The PDK used here is ASAP7 with modified .lib files: the timing, capacitance and power values were changed, while the .lef, .gds and wire RC files are unchanged. All results below are for the modified .lib, and differ from what the original PDK gives.

### config.mk
export PLATFORM = asap7
export DESIGN_NAME = conf_int_mac_dot_seq_flat
export DESIGN_NICKNAME = d
export VERILOG_FILES = /design/src/rtl/conf_int_mac_dot_seq_if.sv /design/src/rtl/conf_int_mac_dot_seq.sv /design/src/flat_wrapper.sv
export SDC_FILE = /design/constraint.sdc
export NUM_CORES = 1
export LEC_CHECK = 0
export ABC_AREA = 0
export BC_NLDM_LIB_FILES = /design/modified/asap7sc7p5t_AO_RVT_FF_nldm_211120.lib /design/modified/asap7sc7p5t_INVBUF_RVT_FF_nldm_220122.lib /design/modified/asap7sc7p5t_OA_RVT_FF_nldm_211120.lib /design/modified/asap7sc7p5t_SIMPLE_RVT_FF_nldm_211120.lib /design/modified/asap7sc7p5t_SEQ_RVT_FF_nldm_220123.lib
export BUFFER_PORTS_ARGS = -buffer_cell BUFx2_ASAP7_75t_R
export CORE_UTILIZATION = 41
export CORNER = BC
export CTS_CLUSTER_SIZE = 16
export DETAILED_ROUTE_END_ITERATION = 12
export PLACE_DENSITY = 0.81
export SYNTH_ARGS = -nofsm -noshare
export SYNTH_HDL_FRONTEND = slang
export SYNTH_SLANG_ARGS = --single-unit
### constraint.sdc
# times in ps, capacitances in fF
create_clock -name clk -period 295 [get_ports clk]
set_input_delay 59 -clock clk [delete_from_list [all_inputs] [get_ports clk]]
set_output_delay 59 -clock clk [all_outputs]
set_load 0.5 [all_outputs]
### src/rtl/conf_int_mac_dot_seq_if.sv
`default_nettype none
// ============================================================================
//  Module   : conf_int_mac_dot_seq_if
//  Brief    : Operand-in / result-out valid-ready bundle for the dot-product
//             sequencer. The slave modport is the sequencer side; the master
//             modport is the producer/consumer side.
//  Revision : 1.0  initial release
// ============================================================================
interface conf_int_mac_dot_seq_if #(
  parameter int DATA_PATH_BITWIDTH = 16
);
  logic                          in_valid;
  logic                          in_ready;
  logic [DATA_PATH_BITWIDTH-1:0] a_in;
  logic [DATA_PATH_BITWIDTH-1:0] b_in;
  logic                          out_valid;
  logic                          out_ready;
  logic [DATA_PATH_BITWIDTH-1:0] result;

  modport slave (
    input  in_valid,
    input  a_in,
    input  b_in,
    input  out_ready,
    output in_ready,
    output out_valid,
    output result
  );

  modport master (
    output in_valid,
    output a_in,
    output b_in,
    output out_ready,
    input  in_ready,
    input  out_valid,
    input  result
  );
endinterface
`default_nettype wire

### src/rtl/conf_int_mac_dot_seq.sv
`default_nettype none
// ============================================================================
//  Module   : conf_int_mac_dot_seq
//  Brief    : Sequences an external combinational MAC (d = a*b + c) through an
//             N-term dot product. Operands stream in over valid/ready, the
//             accumulator is fed back into the MAC's c input, and the
//             truncated sum leaves over a valid/ready result port.
//  Options  : CONF_INT_MAC_DOT_SEQ_BIAS_EN adds a 'bias' input that seeds the
//             accumulator when a start is accepted.
//  Revision : 1.0  initial release
// ============================================================================
module conf_int_mac_dot_seq #(
  parameter int DATA_PATH_BITWIDTH = 16,
  parameter int OP_BITWIDTH        = 16,
  parameter int LEN_BITWIDTH       = 8
) (
  input  logic                          clk,
  input  logic                          rst,      // asynchronous, active low
  input  logic                          start,
  input  logic [LEN_BITWIDTH-1:0]       len,
`ifdef CONF_INT_MAC_DOT_SEQ_BIAS_EN
  input  logic [DATA_PATH_BITWIDTH-1:0] bias,
`endif
  input  logic                          abort,
  conf_int_mac_dot_seq_if.slave         bus,
  output logic [DATA_PATH_BITWIDTH-1:0] mac_a,
  output logic [DATA_PATH_BITWIDTH-1:0] mac_b,
  output logic [DATA_PATH_BITWIDTH-1:0] mac_c,
  input  logic [DATA_PATH_BITWIDTH-1:0] mac_d,
  output logic                          busy
);

  typedef enum logic [1:0] {
    ST_IDLE = 2'd0,
    ST_ACC  = 2'd1,
    ST_OUT  = 2'd2
  } state_t;

  state_t                          state_q, state_d;
  logic [DATA_PATH_BITWIDTH-1:0]   acc_q,   acc_d;
  logic [LEN_BITWIDTH-1:0]         cnt_q,   cnt_d;
  logic [DATA_PATH_BITWIDTH-1:0]   acc_init;

  // OP_BITWIDTH belongs to the MAC; the operand ports here must be wide
  // enough to carry it. This block only exists in an invalid configuration.
  if (OP_BITWIDTH > DATA_PATH_BITWIDTH) begin : g_op_width_exceeds_path
  end

  // Seed value loaded into the accumulator when a start is accepted.
`ifdef CONF_INT_MAC_DOT_SEQ_BIAS_EN
  assign acc_init = bias;
`else
  assign acc_init = '0;
`endif

  // State, accumulator and term counter registers.
  always_ff @(posedge clk or negedge rst) begin
    if (!rst) begin
      state_q <= ST_IDLE;
      acc_q   <= '0;
      cnt_q   <= '0;
    end else begin
      state_q <= state_d;
      acc_q   <= acc_d;
      cnt_q   <= cnt_d;
    end
  end

  // Next-state, datapath update and all outputs; abort overrides everything.
  always_comb begin
    state_d       = state_q;
    acc_d         = acc_q;
    cnt_d         = cnt_q;
    bus.in_ready  = 1'b0;
    bus.out_valid = 1'b0;
    bus.result    = '0;
    mac_a         = '0;
    mac_b         = '0;
    mac_c         = '0;
    busy          = (state_q != ST_IDLE);

    case (state_q)
      ST_IDLE: begin
        if (start) begin
          acc_d = acc_init;
          if (len != '0) begin
            cnt_d   = len;
            state_d = ST_ACC;
          end else begin
            state_d = ST_OUT;
          end
        end
      end

      ST_ACC: begin
        bus.in_ready = 1'b1;
        mac_a        = bus.a_in;
        mac_b        = bus.b_in;
        mac_c        = acc_q;
        if (bus.in_valid) begin
          acc_d = mac_d;
          cnt_d = cnt_q - LEN_BITWIDTH'(1);
          if (cnt_q == LEN_BITWIDTH'(1)) begin
            state_d = ST_OUT;
          end
        end
      end

      ST_OUT: begin
        bus.out_valid = 1'b1;
        bus.result    = acc_q;
        if (bus.out_ready) begin
          state_d = ST_IDLE;
        end
      end

      default: begin
        state_d = ST_IDLE;
      end
    endcase

    // Cancel wins over start and over either handshake in the same cycle.
    if (abort) begin
      state_d = ST_IDLE;
      acc_d   = '0;
      cnt_d   = '0;
    end
  end

endmodule
`default_nettype wire

### src/flat_wrapper.sv
// flat-port wrapper written by rule: the top's interface ports become plain ports
module conf_int_mac_dot_seq_flat 
#(
  parameter int DATA_PATH_BITWIDTH = 16,
  parameter int OP_BITWIDTH        = 16,
  parameter int LEN_BITWIDTH       = 8
)
  (clk, rst, start, len, abort, mac_a, mac_b, mac_c, mac_d, busy, bus_in_valid, bus_a_in, bus_b_in, bus_out_ready, bus_in_ready, bus_out_valid, bus_result);
  conf_int_mac_dot_seq_if #(.DATA_PATH_BITWIDTH(DATA_PATH_BITWIDTH)) bus_i ();
  input  logic clk;
  input  logic rst;
  input  logic start;
  input  logic [LEN_BITWIDTH-1:0] len;
  input  logic abort;
  output logic [DATA_PATH_BITWIDTH-1:0] mac_a;
  output logic [DATA_PATH_BITWIDTH-1:0] mac_b;
  output logic [DATA_PATH_BITWIDTH-1:0] mac_c;
  input  logic [DATA_PATH_BITWIDTH-1:0] mac_d;
  output logic busy;
  input wire logic [$bits(bus_i.in_valid)-1:0] bus_in_valid;
  input wire logic [$bits(bus_i.a_in)-1:0] bus_a_in;
  input wire logic [$bits(bus_i.b_in)-1:0] bus_b_in;
  input wire logic [$bits(bus_i.out_ready)-1:0] bus_out_ready;
  output wire logic [$bits(bus_i.in_ready)-1:0] bus_in_ready;
  output wire logic [$bits(bus_i.out_valid)-1:0] bus_out_valid;
  output wire logic [$bits(bus_i.result)-1:0] bus_result;
  assign bus_i.in_valid = bus_in_valid;
  assign bus_i.a_in = bus_a_in;
  assign bus_i.b_in = bus_b_in;
  assign bus_i.out_ready = bus_out_ready;
  assign bus_in_ready = bus_i.in_ready;
  assign bus_out_valid = bus_i.out_valid;
  assign bus_result = bus_i.result;
  conf_int_mac_dot_seq #(.DATA_PATH_BITWIDTH(DATA_PATH_BITWIDTH), .OP_BITWIDTH(OP_BITWIDTH), .LEN_BITWIDTH(LEN_BITWIDTH)) u_core (.clk(clk), .rst(rst), .start(start), .len(len), .abort(abort), .bus(bus_i), .mac_a(mac_a), .mac_b(mac_b), .mac_c(mac_c), .mac_d(mac_d), .busy(busy));
endmodule
### asap7_excerpts/config.mk
# Excerpt of asap7/config.mk
# A value set with ?= is a default, which the design's own settings replace.
export DONT_USE_CELLS          = *x1p*_ASAP7* *xp*_ASAP7*
export DONT_USE_CELLS          += SDF* ICG*
export IO_PLACER_H             ?= M4
export IO_PLACER_V             ?= M5
export MIN_ROUTING_LAYER       ?= M2
export MIN_CLK_ROUTING_LAYER   ?= M4
export MAX_ROUTING_LAYER       ?= M7
### asap7_excerpts/tech.lef
# Excerpt of asap7/lef/asap7_tech_1x_201209.lef
LAYER M2
  TYPE ROUTING ;
  DIRECTION HORIZONTAL ;
  WIDTH 0.018 ;
  PITCH 0.045 0.036 ;
END M2
LAYER M3
  TYPE ROUTING ;
  DIRECTION VERTICAL ;
  PITCH 0.036 ;
  WIDTH 0.018 ;
END M3
LAYER M4
  TYPE ROUTING ;
  DIRECTION HORIZONTAL ;
  PITCH 0.048 ;
  WIDTH 0.024 ;
END M4
LAYER M5
  TYPE ROUTING ;
  DIRECTION VERTICAL ;
  PITCH 0.048 ;
  WIDTH 0.024 ;
END M5
LAYER M6
  TYPE ROUTING ;
  DIRECTION HORIZONTAL ;
  PITCH 0.064 ;
  WIDTH 0.032 ;
END M6
LAYER M7
  TYPE ROUTING ;
  DIRECTION VERTICAL ;
  PITCH 0.064 ;
  WIDTH 0.032 ;
  TYPE ROUTING ;
  DIRECTION VERTICAL ;
END M7
# Excerpt of asap7/lef/asap7sc7p5t_28_R_1x_220121a.lef
SITE asap7sc7p5t
  CLASS CORE ;
  SIZE 0.054 BY 0.270 ;
END asap7sc7p5t
### asap7_excerpts/setRC.tcl
# Excerpt of asap7/setRC.tcl
# Resistance in kohm and capacitance in fF, per um of wire. Final timing uses extracted values instead.
set_layer_rc -layer M2 -resistance 4.62311E-02 -capacitance 1.84542E-01
set_layer_rc -layer M3 -resistance 3.63251E-02 -capacitance 1.53955E-01
set_layer_rc -layer M4 -resistance 2.03083E-02 -capacitance 1.89434E-01
set_layer_rc -layer M5 -resistance 1.93005E-02 -capacitance 1.71593E-01
set_layer_rc -layer M6 -resistance 1.18619E-02 -capacitance 1.76146E-01
set_layer_rc -layer M7 -resistance 1.25311E-02 -capacitance 1.47030E-01
set_wire_rc -signal -resistance 3.23151E-02 -capacitance 1.73323E-01
set_wire_rc -clock -resistance 5.13971E-02 -capacitance 1.44549E-01
### asap7_excerpts/modified/cells.lib
/* Modified .lib (not the original ASAP7 values) */
/* Excerpt of the modified library that the flow read. Cells: for some kinds of gate, the type with
   the most total area after synthesis of run 1. Some cells of the worst setup path after layout of
   run 1 are included. Some of that path's arcs have their delay table, with only the index points
   near the path's slews and loads. The other tables are samples, cut to their first index points.
   All files have the units and conditions of the first. Everything else is left out. */
/* /design/modified/asap7sc7p5t_AO_RVT_FF_nldm_211120.lib (modified) */
library (asap7sc7p5t_AO_RVT_FF_nldm_211120) {
  delay_model : table_lookup;
  capacitive_load_unit (1,ff);
  leakage_power_unit : "1pW";
  time_unit : "1ps";
  voltage_unit : "1V";
  nom_voltage : 0.77;
  lu_table_template (delay_template_7x7_x1) {
    variable_1 : input_net_transition;
    variable_2 : total_output_net_capacitance;
  }
  power_lut_template (power_template_7x7_x1) {
    variable_1 : input_transition_time;
    variable_2 : total_output_net_capacitance;
  }
  cell (AO21x1_ASAP7_75t_R) {
    area : 0.08748;
    leakage_power () {
      value : 31.9859;
    }
    pin (Y) {
      direction : output;
      function : "(A1 * A2) + (B)";
      timing () {
        related_pin : "A1";
        timing_sense : positive_unate;
        timing_type : combinational;
        cell_rise (delay_template_7x7_x1) {
          index_1 ("5, 10");
          index_2 ("0.72, 1.44, 2.88");
          values ( \
            "9.96746, 11.8062, 15.0998", \
            "10.6772, 12.519, 15.8081" \
          );
        }
      }
      internal_power () {
        related_pin : "B";
        when : "(!A1 * !A2)";
        rise_power (power_template_7x7_x1) {
          index_1 ("5, 10, 20");
          index_2 ("0.72, 1.44");
          values ( \
            "0.112107, 0.117381", \
            "0.106724, 0.111064", \
            "0.103572, 0.107506" \
          );
        }
      }
    }
    pin (A1) {
      direction : input;
      capacitance : 0.551807;
    }
    pin (A2) {
      direction : input;
      capacitance : 0.564414;
    }
    pin (B) {
      direction : input;
      capacitance : 0.564672;
    }
  }
}
/* /design/modified/asap7sc7p5t_INVBUF_RVT_FF_nldm_220122.lib (modified) */
library (asap7sc7p5t_INVBUF_RVT_FF_nldm_211120) {
  lu_table_template (delay_template_7x7_x1) {
    variable_1 : input_net_transition;
    variable_2 : total_output_net_capacitance;
  }
  cell (BUFx2_ASAP7_75t_R) {
    area : 0.0729;
    leakage_power () {
      value : 41.7497;
    }
    pin (Y) {
      direction : output;
      function : "A";
      timing () {
        related_pin : "A";
        timing_sense : positive_unate;
        timing_type : combinational;
        cell_rise (delay_template_7x7_x1) {
          index_1 ("5, 10, 20");
          index_2 ("1.44, 2.88, 5.76");
          values ( \
            "9.49642, 11.2079, 14.2427", \
            "10.6375, 12.3446, 15.3813", \
            "12.6597, 14.3561, 17.3851" \
          );
        }
      }
    }
    pin (A) {
      direction : input;
      capacitance : 0.455863;
    }
  }
  cell (INVx1_ASAP7_75t_R) {
    area : 0.04374;
    leakage_power () {
      value : 13.3726;
    }
    pin (Y) {
      direction : output;
      function : "!A";
      timing () {
        related_pin : "A";
        timing_sense : negative_unate;
        timing_type : combinational;
        cell_rise (delay_template_7x7_x1) {
          index_1 ("20, 40, 80");
          index_2 ("11.52, 23.04, 46.08");
          values ( \
            "34.8405, 61.8779, 116.151", \
            "41.2926, 68.4381, 122.409", \
            "53.7242, 80.9654, 134.897" \
          );
        }
      }
    }
    pin (A) {
      direction : input;
      capacitance : 0.512787;
    }
  }
}
/* /design/modified/asap7sc7p5t_OA_RVT_FF_nldm_211120.lib (modified) */
library (asap7sc7p5t_OA_RVT_FF_nldm_211120) {
  lu_table_template (delay_template_7x7_x1) {
    variable_1 : input_net_transition;
    variable_2 : total_output_net_capacitance;
  }
  cell (OA211x2_ASAP7_75t_R) {
    area : 0.11664;
    leakage_power () {
      value : 84.5999;
    }
    pin (Y) {
      direction : output;
      function : "(A1 * B * C) + (A2 * B * C)";
      timing () {
        related_pin : "A1";
        timing_sense : positive_unate;
        timing_type : combinational;
        cell_rise (delay_template_7x7_x1) {
          index_1 ("5, 10, 20");
          index_2 ("1.44, 2.88, 5.76");
          values ( \
            "15.1, 17.3499, 21.0659", \
            "16.2074, 18.3826, 22.1165", \
            "18.3394, 20.5675, 24.2873" \
          );
        }
      }
    }
    pin (A1) {
      direction : input;
      capacitance : 0.432933;
    }
    pin (A2) {
      direction : input;
      capacitance : 0.456335;
    }
    pin (B) {
      direction : input;
      capacitance : 0.349614;
    }
    pin (C) {
      direction : input;
      capacitance : 0.357809;
    }
  }
}
/* /design/modified/asap7sc7p5t_SIMPLE_RVT_FF_nldm_211120.lib (modified) */
library (asap7sc7p5t_SIMPLE_RVT_FF_nldm_250407) {
  lu_table_template (delay_template_7x7) {
    variable_1 : input_net_transition;
    variable_2 : total_output_net_capacitance;
  }
  power_lut_template (power_template_7x7) {
    variable_1 : input_transition_time;
    variable_2 : total_output_net_capacitance;
  }
  cell (AND3x1_ASAP7_75t_R) {
    area : 0.08748;
    cell_leakage_power : 32.2411;
    leakage_power () {
      value : 32.2411;
    }
    pin (Y) {
      direction : output;
      function : "(A * B * C)";
      timing () {
        related_pin : "B";
        timing_sense : positive_unate;
        timing_type : combinational;
        cell_rise (delay_template_7x7) {
          index_1 ("40, 80");
          index_2 ("0.72, 1.44, 2.88");
          values ( \
            "20.2743, 22.7149, 26.8684", \
            "23.8716, 26.3605, 30.5513" \
          );
        }
      }
      internal_power () {
        related_pin : "C";
        rise_power (power_template_7x7) {
          index_1 ("5, 10, 20");
          index_2 ("0.72, 1.44, 2.88");
          values ( \
            "0.253487, 0.260371, 0.268678", \
            "0.246013, 0.252823, 0.261155", \
            "0.239078, 0.243533, 0.250956" \
          );
        }
      }
    }
    pin (A) {
      direction : input;
      capacitance : 0.522658;
    }
    pin (B) {
      direction : input;
      capacitance : 0.489958;
    }
    pin (C) {
      direction : input;
      capacitance : 0.516334;
    }
  }
  cell (NAND2x1_ASAP7_75t_R) {
    area : 0.08748;
    cell_leakage_power : 56.2276;
    leakage_power () {
      value : 56.2276;
    }
    pin (Y) {
      direction : output;
      function : "(!A) + (!B)";
      timing () {
        related_pin : "A";
        timing_sense : negative_unate;
        timing_type : combinational;
        cell_rise (delay_template_7x7) {
          index_1 ("5, 10, 20");
          index_2 ("0.72, 1.44");
          values ( \
            "5.66111, 7.12276", \
            "6.85761, 8.32799", \
            "8.97484, 10.7244" \
          );
        }
      }
    }
    pin (A) {
      direction : input;
      capacitance : 0.863184;
    }
    pin (B) {
      direction : input;
      capacitance : 0.86444;
    }
  }
  cell (NOR2x1_ASAP7_75t_R) {
    area : 0.08748;
    cell_leakage_power : 25.6888;
    leakage_power () {
      value : 25.6888;
    }
    pin (Y) {
      direction : output;
      function : "(!A * !B)";
      timing () {
        related_pin : "A";
        timing_sense : negative_unate;
        timing_type : combinational;
        cell_rise (delay_template_7x7) {
          index_1 ("5, 10, 20");
          index_2 ("0.72, 1.44, 2.88");
          values ( \
            "6.0407, 7.72253, 11.012", \
            "7.12574, 8.86125, 12.1671", \
            "8.52362, 10.5928, 14.2662" \
          );
        }
      }
    }
    pin (A) {
      direction : input;
      capacitance : 0.958707;
    }
    pin (B) {
      direction : input;
      capacitance : 0.971687;
    }
  }
  cell (OR4x1_ASAP7_75t_R) {
    area : 0.10206;
    cell_leakage_power : 53.2663;
    leakage_power () {
      value : 53.2663;
    }
    pin (Y) {
      direction : output;
      function : "(A) + (B) + (C) + (D)";
      timing () {
        related_pin : "A";
        timing_sense : positive_unate;
        timing_type : combinational;
        cell_rise (delay_template_7x7) {
          index_1 ("5, 10, 20");
          index_2 ("0.72, 1.44, 2.88");
          values ( \
            "8.9615, 10.8118, 14.2819", \
            "10.2419, 12.0945, 15.5747", \
            "12.007, 13.8965, 17.4064" \
          );
        }
      }
    }
    pin (A) {
      direction : input;
      capacitance : 0.479559;
    }
    pin (B) {
      direction : input;
      capacitance : 0.447961;
    }
    pin (C) {
      direction : input;
      capacitance : 0.447004;
    }
    pin (D) {
      direction : input;
      capacitance : 0.460223;
    }
  }
  cell (TIEHIx1_ASAP7_75t_R) {
    area : 0.04374;
    cell_leakage_power : 0.518908;
    leakage_power () {
      value : 0.518908;
    }
    pin (H) {
      direction : output;
      function : "1";
    }
  }
}
/* /design/modified/asap7sc7p5t_SEQ_RVT_FF_nldm_220123.lib (modified) */
library (asap7sc7p5t_SEQ_RVT_FF_nldm_220123) {
  lu_table_template (delay_template_7x7) {
    variable_1 : input_net_transition;
    variable_2 : total_output_net_capacitance;
  }
  power_lut_template (passive_power_template_7x1) {
    variable_1 : input_transition_time;
  }
  cell (DFFASRHQNx1_ASAP7_75t_R) {
    area : 0.37908;
    leakage_power () {
      value : 129.656;
    }
    pin (QN) {
      direction : output;
      function : "IQN";
      timing () {
        related_pin : "CLK";
        timing_sense : non_unate;
        timing_type : rising_edge;
        cell_fall (delay_template_7x7) {
          index_1 ("10, 20");
          index_2 ("5.76, 11.52, 23.04");
          values ( \
            "42.8644, 54.3605, 74.8651", \
            "44.9402, 56.4342, 76.9348" \
          );
        }
      }
    }
    pin (CLK) {
      direction : input;
      capacitance : 0.387427;
      internal_power () {
        when : "(!D * !RESETN * !SETN * !QN)";
        rise_power (passive_power_template_7x1) {
          index_1 ("5, 10");
          values ( \
            "0.284325, 0.280211" \
          );
        }
      }
    }
    pin (D) {
      direction : input;
      capacitance : 0.48004;
    }
    pin (RESETN) {
      direction : input;
      capacitance : 0.61824;
    }
    pin (SETN) {
      direction : input;
      capacitance : 0.896634;
    }
    ff (IQN,IQNN) {
      clear : "!SETN";
      clocked_on : "CLK";
      next_state : "!D";
      preset : "!RESETN";
    }
  }
}
The following results are with the modified .lib, not the original.
# Word level (Yosys, flattened, before mapping)
# Cells that the tools add are included.
# word_totals
register_bits,26
in_bits,62
word_cells,41
output_inout_bits,67
# op_classes
n_reduce_logical,7
eq_ne,8
mux,22
add_sub_neg,1
# op_table
operator,n
two-way mux 16 bit,7
two-way mux 8 bit,4
case mux 16 bit (2 select lines),1
case mux 8 bit (2 select lines),1
two-way mux 2 bit,6
"inequality test 3 bit, second input constant",3
"== test 8 x 1 -> 1 bit, second input constant",1
AND reduction 4 bit,2
nonzero test 8 bit,1
"subtractor 8 x 1 -> 8 bit, second input constant",1
"inequality test 3 x 2 -> 1 bit, second input constant",2
case mux 2 bit (3 select lines),1
AND reduction 3 bit,1
nonzero test 3 bit,1
"== test 2 x 1 -> 1 bit, second input constant",1
"== test 2 bit, second input constant",1
zero test 2 bit,1
two-way mux 1 bit,2
nonzero test 2 bit,1

# Longest topological paths before layout
# Gate-level depths: netlist of run 1.
# depth
depth_word,5
ltp_mapped,7
mapped_depth_nobuf,6

# Worst setup path before layout of run 1
# Ideal clock, no wire load.
# synth_path
path_type,input -> register
startpoint,input len[3]
endpoint,register u_core.cnt_q[5]
path_stages,5
required_ps,291.4
setup_ps,3.6
path_buffers,0
t_arrival_ps,163.8
path_slack_ps,127.6
path_cell_list,OR4x1 > OR4x2 > AND4x1 > OA211x2 > AO21x2
# synth_between
elab_chain_cells,3
# synth_lines
element,line,text
start: declaration,flat_wrapper.sv:13,input logic [LEN_BITWIDTH-1:0] len;
nonzero test 8 bit,conf_int_mac_dot_seq.sv:86,if (len != '0) begin
inequality test 3 x 2 -> 1 bit (no line),-,
AND reduction 4 bit (no line),-,
end signal: assignment,conf_int_mac_dot_seq.sv:65,cnt_q <= cnt_d;
end: declaration,conf_int_mac_dot_seq.sv:41,"logic [LEN_BITWIDTH-1:0] cnt_q, cnt_d;"
# Every way passes these cells.
# A chain may end at the register's enable or synchronous reset.

# Final worst setup path of run 1
# layout_path
startpoint,register u_core.state_q[1]
endpoint,output bus_result[6]
# layout_between
elab_chain_cells,2
# layout_lines
element,line,text
start: declaration,conf_int_mac_dot_seq.sv:39,"state_t state_q, state_d;"
start signal: assignment,conf_int_mac_dot_seq.sv:63,state_q <= state_d;
== test 2 bit,conf_int_mac_dot_seq.sv:82,case (state_q)
two-way mux 16 bit,conf_int_mac_dot_seq.sv:82,
end: declaration,flat_wrapper.sv:26,output wire logic [$bits(bus_i.result)-1:0] bus_result;
# Every way passes these cells.

# Use of the excerpt's cells after synthesis of run 1
# synth_cells_by_type
cell_type,n,area_um2
DFFASRHQNx1,26,9.856
AND3x1,86,7.523
AO21x1,23,2.012
BUFx2,20,1.458
INVx1,26,1.137
NAND2x1,10,0.875
OA211x2,7,0.816
OR4x1,3,0.306
NOR2x1,3,0.262
TIEHIx1,1,0.044
types not in the excerpt (16),33,3.601
all cells,238,27.892

# Slew, load and delay along the final worst setup path of run 1
# Loads are pin plus wire capacitance. Wire resistance can move a delay away from a plain table lookup.
# layout_launch
path_type,register -> output
launch_clk_at_ps,24.9
# layout_arcs
cell_type,pins,edges,input_wire_delay_ps,in_slew_ps,fanout,output_load_fF,cell_delay_ps
DFFASRHQNx1,CLK->QN,rise->fall,0.0,19.9,25,16.56,63.1
INVx1,A->Y,fall->rise,4.0,73.9,18,12.09,52.2
AND3x1,B->Y,rise->rise,1.8,77.4,1,0.51,22.9
BUFx2,A->Y,rise->rise,0.0,8.2,1,0.67,9.3
# layout_path_end
t_arrival_ps,178.4
required_ps,236.0
path_slack_ps,57.6

The following results are with the modified .lib, not the original.
==> impl_metrics.env, run 1 <==
export IMPL_reg2reg_to="u_core.state_q[0]"
export IMPL_start_util_pct=41.95
export IMPL_hold_path_class="reg2reg"
export IMPL_post_route_util_pct=58.77
export IMPL_drcViolationCount=0
export IMPL_place_area_um2=38.78
export IMPL_cts_setup_buffers=0
export IMPL_grt_pass1_vias=2763
export IMPL_finalSetupTns_ps=0
export IMPL_cellLeakagePower_nw=11.38
export IMPL_ant_nets=0
export IMPL_grt_max_degree=37
export IMPL_syn_avg_cell_area_um2=0.1172
export IMPL_r2r_slack_ps=97
export IMPL_p_per_area_nw_per_um2=14170
export IMPL_final_common_cell="BUFx2"
export IMPL_rr_startpoint="u_core.state_q[1]"
export IMPL_vias=2828
export IMPL_yosysTopAreaCellShare_pct=35.34
export IMPL_final_cell_mix="131 x BUFx2, 86 x AND3x1, 26 x INVx1, 26 x DFFASRHQNx1, 26 x TIEHIx1"
export IMPL_fin_crit_sh_pct=80.46
export IMPL_setup_viol=0
export IMPL_syn_area_um2=27.89
export IMPL_min_path_cells=1
export IMPL_design_area_um2=39.07
export IMPL_vdd_ir_drop_max_mv=2.885
export IMPL_root_buffer="BUFx2"
export IMPL_path_clk_slew_ps=20
export IMPL_die_area_um2=105.0
export IMPL_slowest_stage="DFFASRHQNx1"
export IMPL_drv_cap=0
export IMPL_htree_levels=1
export IMPL_drt_iter0_drc=101
export IMPL_whs_endpoint="u_core.cnt_q[4]"
export IMPL_synthToLayoutAreaGrowth_pct=40.09
export IMPL_syn_inst=238
export IMPL_nets=440
export IMPL_r2r_cells=5
export IMPL_cts_tree="done"
export IMPL_p_total_mw=0.5537
export IMPL_crit_chain="INVx1 -> AND3x1 -> BUFx2"
export IMPL_multi_input_area_um2=15.25
export IMPL_min_delay_start="u_core.cnt_q[4]"
export IMPL_worst_pin_slew_ps=85.45
export IMPL_start_kind="flip-flop"
export IMPL_crit_type="reg2out"
export IMPL_rsz0062_at_grt="false"
export IMPL_avgRoutedWirePerCell_um=1.844
export IMPL_cts_path_max_buffers=2
export IMPL_gp_congestion=0.5689
export IMPL_post_cts_resized=0
export IMPL_netlist_top_cells_area="DFFASRHQNx1 35%, AND3x1 27%, AO21x1 7.2%"
export IMPL_core_um2=66.48
export IMPL_grt_first_pass_wirelength_um=1241
export IMPL_die_width_um=10.25
export IMPL_final_min_clock_period_ps=237.4
export IMPL_chipHeight_um=10.25
export IMPL_cts_hold_fix_buffers=0
export IMPL_ys_warn_count=1
export IMPL_dp_hpwl_um=639.7
export IMPL_grt_total_usage_pct=9.327
export IMPL_relSlewSlack_pct=73.30
export IMPL_grt_overflow_total=0
export IMPL_max_freq_ghz=4.213
export IMPL_yosysSeqAreaShare_pct=35.34
export IMPL_critPathMaxFanout=25
export IMPL_final_max_slew_violation_count=0
export IMPL_drt_pass1_iterations=4
export IMPL_diodes=0
export IMPL_cts_buffers=3
export IMPL_cts_sinks=26
export IMPL_timing_hold_ws_ps=28.27
export IMPL_vias_per_cell=6.471
export IMPL_io_buffers=128
export IMPL_synth_cell_types=26
export IMPL_wl_um=806
export IMPL_arrival_ps=178
export IMPL_clock_latency_ps=26
export IMPL_required_ps=236
export IMPL_io_pins=129
export IMPL_crit_path_end_kind="output port"
export IMPL_fill_cells=425
export IMPL_status="complete, no violations"
export IMPL_hold_violations=0
export IMPL_row_count=30
export IMPL_final_seq_area_um2=9.856
export IMPL_drive_above_1_share_pct=41.11
export IMPL_max_stage_delay_ps=63
export IMPL_yosysTopAreaCell="DFFASRHQNx1"
export IMPL_ys_ff_latch=26
export IMPL_skew_ps=2.202
[cell usage after synthesis]
cell type	n
DFFASRHQNx1	26
NOR2x1	3
AOI21x1	2
NAND2x1	10
BUFx2	20
AND5x1	2
OA211x2	7
AND4x1	2
OR3x1	2
AOI22x1	2
AND2x2	5
AND3x1	86
OR2x2	3
AO32x1	1
OA21x2	2
OAI22x1	4
OR4x2	1
INVx1	26
OAI21x1	3
AO21x2	1
TIEHIx1	1
INVx2	1
AO21x1	23
AO221x1	1
OR4x1	3
BUFx3	1
[kinds of logic after synthesis]
logic type / after synthesis / synth area share (%)
buffers and inverters: 48 / 9.827
and+or+nand+nor: 117 / 37.27
other: 1 / 0.1568
AOI/OAI and AO/OA: 46 / 17.41
DFF: 26 / 35.34
[sequential cells by signal (all words and copies together) (netlist names)]
name	count
u_core.acc_q	16
u_core.cnt_q	8
u_core.state_q	2
[power breakdown]
group          switching [mW]  internal, mW  total [mW]
sequential             0.0281         0.120       0.149
combinational           0.205         0.154       0.359
clock                  0.0347        0.0115      0.0463
[per-stage QoR]
stage,std cells,worst slack (ps)
2_1_floorplan,263,127.6
3_3_place_gp,433,92.27
3_5_place_dp,433,89.82
4_1_cts,437,60.38
5_1_grt,437,49.83
6_report,437,57.64
[layer usage]
layer / up-vias / track usage, % / wire (um)
M7: - / 0 / 0
M6: 0 / 0 / 0
M5: 0 / 5.588 / 84
M4: 96 / 3.446 / 97
M3: 243 / 18.33 / 384
M2: 1404 / 18.45 / 240
M1: 1085 / - / -
[final cells by class]
class | count | area share (%)
clock buffers | 3 | 0.5597
repair buffers | 131 | 24.55
flip-flops and latches | 26 | 25.22
tie cells | 26 | 2.910
well taps | 60 | 4.478
multi-input cells | 163 | 39.03
clock inverters | 1 | 0.1866
inverters | 27 | 3.060
[worst max-delay path: cells and delay by family (launching register included)]
kind,cells,cell delay [ps]
buffers and inverters,2,62
and+or+nand+nor,1,23
DFF,1,63
[worst max-delay path by stage]
stage | start | endpoint | slack (ps) | cells after the start
after detailed placement | u_core.state_q[1] | bus_result[3] | 90 | 3
after CTS | u_core.state_q[1] | bus_result[3] | 60 | 3
final | u_core.state_q[1] | bus_result[6] | 58 | 3
after floorplan | len[3] | u_core.cnt_q[5] | 128 | 5
after global placement | u_core.state_q[1] | bus_result[3] | 92 | 3
after global routing | u_core.state_q[1] | bus_result[6] | 50 | 3
(Power assumes the default switching activity.)
==> run 2, diff against run 1 <==
--- a/config.mk
+++ b/config.mk
@@ -5,14 +5,14 @@
 export SDC_FILE = /design/constraint.sdc
 export NUM_CORES = 1
 export LEC_CHECK = 0
-export ABC_AREA = 0
+export ABC_AREA = 1
 export BC_NLDM_LIB_FILES = /design/modified/asap7sc7p5t_AO_RVT_FF_nldm_211120.lib /design/modified/asap7sc7p5t_INVBUF_RVT_FF_nldm_220122.lib /design/modified/asap7sc7p5t_OA_RVT_FF_nldm_211120.lib /design/modified/asap7sc7p5t_SIMPLE_RVT_FF_nldm_211120.lib /design/modified/asap7sc7p5t_SEQ_RVT_FF_nldm_220123.lib
 export BUFFER_PORTS_ARGS = -buffer_cell BUFx2_ASAP7_75t_R
 export CORE_UTILIZATION = 41
 export CORNER = BC
 export CTS_CLUSTER_SIZE = 16
 export DETAILED_ROUTE_END_ITERATION = 12
-export PLACE_DENSITY = 0.81
+export PLACE_DENSITY = 0.78
 export SYNTH_ARGS = -nofsm -noshare
 export SYNTH_HDL_FRONTEND = slang
 export SYNTH_SLANG_ARGS = --single-unit
==> constraint.sdc (replaced) <==
# times in ps, capacitances in fF
create_clock -name clk -period 238 [get_ports clk]
set_input_delay 47.6 -clock clk [delete_from_list [all_inputs] [get_ports clk]]
set_output_delay 47.6 -clock clk [all_outputs]
set_load 0.5 [all_outputs]
The following results are with the modified .lib, not the original.
==> run 2 against run 1 <==
Register-to-register slack got worse by 29 ps. Core utilization down 2.0 points. Routed wire length grew 0.87%. Synthesized area rose by 23%. Non-clock buffer count is 3 higher. Sequential share of layout area decreased by 3.9 points. Via count grew 5.3%. Combinational power rose by 66%. Die area grew 19%. Critical path type unchanged.
==> impl_metrics.env, run 2 <==
export IMPL_multi_input_area_um2=19.68
export IMPL_nets=528
export IMPL_synth_compound_area_share_pct=15.78
export IMPL_die_area_um2=124.5
export IMPL_r2r_cells=8
export IMPL_syn_inst=319
export IMPL_syn_area_um2=34.38
export IMPL_vias_per_cell=5.610
export IMPL_start_kind="flip-flop"
export IMPL_yosysTopAreaCell="DFFASRHQNx1"
export IMPL_htree_levels=1
export IMPL_max_freq_ghz=5.009
export IMPL_grt_overflow_total=0
export IMPL_arrival_ps=152
export IMPL_drt_pass1_iterations=2
export IMPL_hold_violations=0
export IMPL_drive_above_1_share_pct=35.70
export IMPL_core_um2=81.31
export IMPL_row_count=33
export IMPL_cts_sinks=26
export IMPL_avgRoutedWirePerCell_um=1.531
export IMPL_cts_hold_fix_buffers=0
export IMPL_gp_congestion=0.5335
export IMPL_io_buffers=128
export IMPL_final_min_clock_period_ps=199.7
export IMPL_grt_pass1_vias=2897
export IMPL_dp_hpwl_um=685.2
export IMPL_diodes=0
export IMPL_synth_cell_types=25
export IMPL_synth_most_common_cell="NAND2x1"
export IMPL_async_reset_ff_share_pct=100.0
export IMPL_synthSimpleGateAreaFrac_pct=40.54
export IMPL_synthToLayoutAreaGrowth_pct=34.26
export IMPL_grt_total_usage_pct=8.021
export IMPL_final_max_slew_violation_count=0
export IMPL_synth_xor_area_share_pct=0.9330
export IMPL_yosysTopAreaCellShare_pct=28.67
export IMPL_drcViolationCount=0
export IMPL_final_common_cell="BUFx2"
export IMPL_cts_setup_buffers=0
export IMPL_clock_latency_ps=25
export IMPL_largest_reg_flops=16
export IMPL_route_m3_wl_um=378
export IMPL_final_seq_area_um2=9.856
export IMPL_r2r_slack_ps=67
export IMPL_root_buffer="BUFx2"
export IMPL_ys_warn_count=1
export IMPL_drv_cap=0
export IMPL_chipHeight_um=11.16
export IMPL_cts_path_max_buffers=2
export IMPL_netlist_top_cells_count="71 x NAND2x1, 67 x INVx1, 34 x AND3x1, 28 x NOR2x1, 26 x DFFASRHQNx1"
export IMPL_skew_ps=1.934
export IMPL_setup_viol=0
export IMPL_vias=2979
export IMPL_grt_max_degree=35
export IMPL_route_m4_wl_um=107
export IMPL_hold_path_class="in2async"
export IMPL_ys_ff_latch=26
export IMPL_worst_pin_slew_ps=77.97
export IMPL_netlist_top_cells_area="DFFASRHQNx1 29%, NAND2x1 18%, AND3x1 8.7%"
export IMPL_relSlewSlack_pct=75.64
export IMPL_path_clk_slew_ps=21
export IMPL_rr_startpoint="u_core.state_q[0]"
export IMPL_post_cts_resized=0
export IMPL_critPathMaxFanout=33
export IMPL_final_cell_mix="131 x BUFx2, 71 x NAND2x1, 67 x INVx1"
export IMPL_rsz0062_at_grt="false"
export IMPL_wl_um=813
export IMPL_finalSetupTns_ps=0
export IMPL_cts_buffers=3
export IMPL_fin_crit_sh_pct=83.89
export IMPL_die_width_um=11.16
export IMPL_start_util_pct=42.28
export IMPL_synthAdderAreaFrac_pct=0
export IMPL_yosysSeqAreaShare_pct=28.67
export IMPL_instances_no_fill=531
export IMPL_crit_type="reg2out"
export IMPL_grt_first_pass_wirelength_um=1321
export IMPL_timing_hold_ws_ps=25.87
export IMPL_largest_register="u_core.acc_q"
export IMPL_biggestRegsByFlops="u_core.acc_q x16, u_core.cnt_q x8, u_core.state_q x2"
export IMPL_ant_nets=0
export IMPL_vdd_ir_drop_max_mv=5.583
export IMPL_drt_m2_wl_um=285
export IMPL_status="complete, no violations"
export IMPL_io_pins=129
export IMPL_dp_cells=527
export IMPL_reg2reg_to="u_core.acc_q[15]"
export IMPL_p_per_area_nw_per_um2=18660
export IMPL_cellLeakagePower_nw=15.03
export IMPL_drt_iter0_drc=46
export IMPL_synthFlopType="DFFASRHQNx1"
export IMPL_required_ps=190
export IMPL_synth_comb_area_leader="simple AND/OR/NAND/NOR gates"
export IMPL_crit_path_end_kind="output port"
export IMPL_cts_tree="done"
export IMPL_fill_cells=475
export IMPL_syn_avg_cell_area_um2=0.1078
-- run 2: cell types whose count changed in the layout (fill, tap and decap cells not counted), moves of 3 or more --
cell     before  now
INVx1        26   67
NOR2x1        3   28
NAND3x1       0    4
AO21x1       23   13
OAI22x1       4    0
NAND2x1      10   71
BUFx3         3    6
AOI21x1       2    8
AO21x2        1    8
OAI21x1       3   20
INVx2         1    4
OR2x2         3    0
AND3x1       86   34
OA211x2       7    0
-- run 2: worst max path at each step --
stage,startpoint,to,cells after the start
2_1_floorplan,u_core.state_q[1],mac_a[10],6
3_3_place_gp,u_core.state_q[1],mac_a[13],6
3_5_place_dp,u_core.state_q[1],mac_a[12],6
4_1_cts,u_core.state_q[1],mac_a[12],6
5_1_grt,u_core.state_q[1],mac_a[12],6
6_report,u_core.state_q[1],mac_a[12],6
-- run 2: power breakdown --
part / switching, mW / internal, mW
registers: 0.0344 / 0.163
logic: 0.381 / 0.214
clock network: 0.0427 / 0.0256
-- run 2: logic make-up after synthesis --
| group | count (synthesis) |
|---|---|
| DFF | 26 |
| AOI/OAI and AO/OA | 51 |
| and+or+nand+nor | 149 |
| xor gates and xnor gates | 2 |
| buffers and inverters | 90 |
| other | 1 |
-- run 2: stage by stage --
step	instance area (um2)	setup WS [ps]	utilization, %	power (mW)
after floorplan	35.47	82.15	-	0.6881
after global placement	45.77	71.40	56.28	0.7887
after detailed placement	45.77	68.40	56.28	0.7994
after CTS	46.16	38.50	56.77	0.8654
after global routing	46.16	31.17	56.77	0.9075
final	46.16	38.34	56.77	0.8612
-- run 2: area by class of cell --
type | count | area share (%)
flip-flops and latches | 26 | 21.35
tie cells | 26 | 2.464
clock buffers | 4 | 0.8528
well taps | 66 | 4.169
inverters | 73 | 7.170
multi-input cells | 202 | 42.64
repair buffers | 134 | 21.35
-- run 2: critical path: stages (launching register included) --
cell         delay [ps]
DFFASRHQNx1          35
INVx3                16
NOR2x2               16
BUFx3                28
NAND2x1              10
INVx1                 5
BUFx2                 9
-- run 2: per-layer routing --
layer	up-vias	share of wire, %	global-route usage [%]
M1	1223	-	-
M2	1497	35	17.31
M3	211	46	16.68
M4	48	13	2.351
M5	0	5.0	2.544
M6	0	0	0
M7	-	0	0
==> run 3, diff against run 2 <==
==> constraint.sdc (replaced) <==
# times in ps, capacitances in fF
create_clock -name clk -period 200 [get_ports clk]
set_input_delay 40 -clock clk [delete_from_list [all_inputs] [get_ports clk]]
set_output_delay 40 -clock clk [all_outputs]
set_load 0.5 [all_outputs]
The following results are with the modified .lib, not the original.
==> run 3 against run 2 <==
Hold slack worse by 8.2 ps. Die area stayed put. Clock skew is 0.30 ps lower. Via count is 0.67% lower. Final area rose by 0.16%. Combinational power grew 19%. Sequential share of layout area about the same. Critical path depth stayed put. Cell count is the same. Sequential power increased by 24%. Routed wire length fell by 0.74%. Global-route usage down 0.13 points. Critical endpoint is now mac_b[1].
==> impl_metrics.env, run 3 (synthesis results as in run 2) <==
export IMPL_final_min_clock_period_ps=184.6
export IMPL_chipHeight_um=11.16
export IMPL_cts_sinks=26
export IMPL_avgRoutedWirePerCell_um=1.520
export IMPL_cellLeakagePower_nw=15.08
export IMPL_p_per_area_nw_per_um2=22110
export IMPL_grt_max_degree=34
export IMPL_core_um2=81.31
export IMPL_diodes=0
export IMPL_cts_tree="done"
export IMPL_rsz0062_at_grt="false"
export IMPL_post_cts_resized=0
export IMPL_cts_setup_buffers=0
export IMPL_timing_hold_ws_ps=17.69
export IMPL_grt_busiest_layer="M2"
export IMPL_crit_chain="INVx3 -> NOR2x2 -> BUFx6f -> NAND2x1 -> INVx1 -> BUFx2"
export IMPL_die_area_um2=124.5
export IMPL_slowest_stage="DFFASRHQNx1"
export IMPL_use_m4_pct=2.809
export IMPL_p_total_mw=1.022
export IMPL_vias=2959
export IMPL_finalSetupTns_ps=0
export IMPL_worst_pin_slew_ps=55.85
export IMPL_io_buffers=128
export IMPL_drt_iter0_drc=86
export IMPL_largest_reg_flops=16
export IMPL_vdd_ir_drop_max_mv=6.314
export IMPL_gp_congestion=0.5205
export IMPL_cts_buffers=3
export IMPL_dp_hpwl_um=679.5
export IMPL_m2_usage_pct=17.42
export IMPL_final_common_cell="BUFx2"
export IMPL_root_buffer="BUFx2"
export IMPL_drive_above_1_share_pct=35.70
export IMPL_setup_viol=0
export IMPL_grt_first_pass_wirelength_um=1301
export IMPL_multi_input_area_um2=19.68
export IMPL_drcViolationCount=0
export IMPL_m3_usage_pct=15.53
export IMPL_status="complete, no violations"
export IMPL_largest_register="u_core.acc_q"
export IMPL_start_util_pct=42.28
export IMPL_cts_path_max_buffers=2
export IMPL_wl_um=807
export IMPL_final_seq_area_um2=9.856
export IMPL_grt_total_usage_pct=7.888
export IMPL_arrival_ps=145
export IMPL_hold_violations=0
export IMPL_die_width_um=11.16
export IMPL_required_ps=160
export IMPL_max_freq_ghz=5.416
export IMPL_crit_type="reg2out"
export IMPL_cts_hold_fix_buffers=0
export IMPL_htree_levels=1
export IMPL_final_cell_mix="131 x BUFx2, 71 x NAND2x1, 67 x INVx1"
export IMPL_skew_ps=1.631
export IMPL_cp_num_buf_inv=4
export IMPL_grt_pass1_vias=2888
export IMPL_critical_path_top_delay_family="buffers and inverters"
export IMPL_critPathMaxFanout=33
export IMPL_clock_latency_ps=25
export IMPL_final_max_slew_violation_count=0
export IMPL_synthToLayoutAreaGrowth_pct=34.48
export IMPL_grt_overflow_total=0
export IMPL_relSlewSlack_pct=82.55
export IMPL_row_count=33
export IMPL_start_kind="flip-flop"
export IMPL_ant_nets=0
export IMPL_io_pins=129
export IMPL_hold_path_class="in2async"
export IMPL_crit_path_end_kind="output port"
export IMPL_drt_pass1_iterations=4
export IMPL_path_clk_slew_ps=22
export IMPL_max_stage_delay_ps=36
export IMPL_fin_crit_sh_pct=92.32
export IMPL_nets=528
export IMPL_biggestRegsByFlops="u_core.acc_q x16, u_core.cnt_q x8, u_core.state_q x2"
export IMPL_drv_cap=0
export IMPL_fill_cells=471
export IMPL_vias_per_cell=5.573
[run 3: final timing paths]
path	depth (start not counted)	startpoint	slack (ps)	end
min in group clk	3	len[3]	24	u_core.cnt_q[3]
setup / recovery	6	u_core.state_q[1]	15	mac_b[1]
hold / removal	1	rst	18	u_core.acc_q[8]
max in group asynchronous	1	rst	167	u_core.cnt_q[1]
hold reg to reg	3	u_core.cnt_q[4]	36	u_core.cnt_q[4]
setup reg to reg	7	u_core.state_q[1]	42	u_core.acc_q[9]
[run 3: area by class of cell]
cell class                 count  area share (%)
sequential                    26           21.32
inverter                      73           7.159
clock buffer                   3          0.4730
timing repair buffer         134           21.70
tap                           66           4.163
multi-input combinational    202           42.57
clock inverter                 1          0.1577
tie                           26           2.460
[run 3: power by group]
group | total (mW) | switching [mW] | internal (mW)
registers | 0.244 | 0.0505 | 0.194
clock network | 0.0706 | 0.0535 | 0.0171
logic | 0.707 | 0.447 | 0.260
[run 3: per-stage QoR]
step                      util, %  instances  setup slack (ps)  instance area, um2
final                       56.86        531             15.37               46.23
after global routing        56.86        531             9.160               46.23
after CTS                   56.86        531             17.62               46.23
after detailed placement    56.50        527             47.90               45.94
after global placement      56.50        527             48.57               45.94
after floorplan                 -        344             51.75               35.47
[run 3: metal layers]
metal | part of all wire (%) | wire (um) | vias to the layer above
M7 | 0 | 0 | -
M6 | 0 | 0 | 0
M2 | 37 | 295 | 1480
M3 | 45 | 360 | 206
M1 | - | - | 1223
M5 | 5.6 | 45 | 0
M4 | 13 | 106 | 50
[run 3: worst register-to-register path, stage delays in order (launching register included)]
cell and delay (ps):
DFFASRHQNx1 36, INVx3 17, NOR2x2 19, NAND3x1 16, NAND3x2 17, BUFx6f 23
NOR2x1 13, AO21x1 10
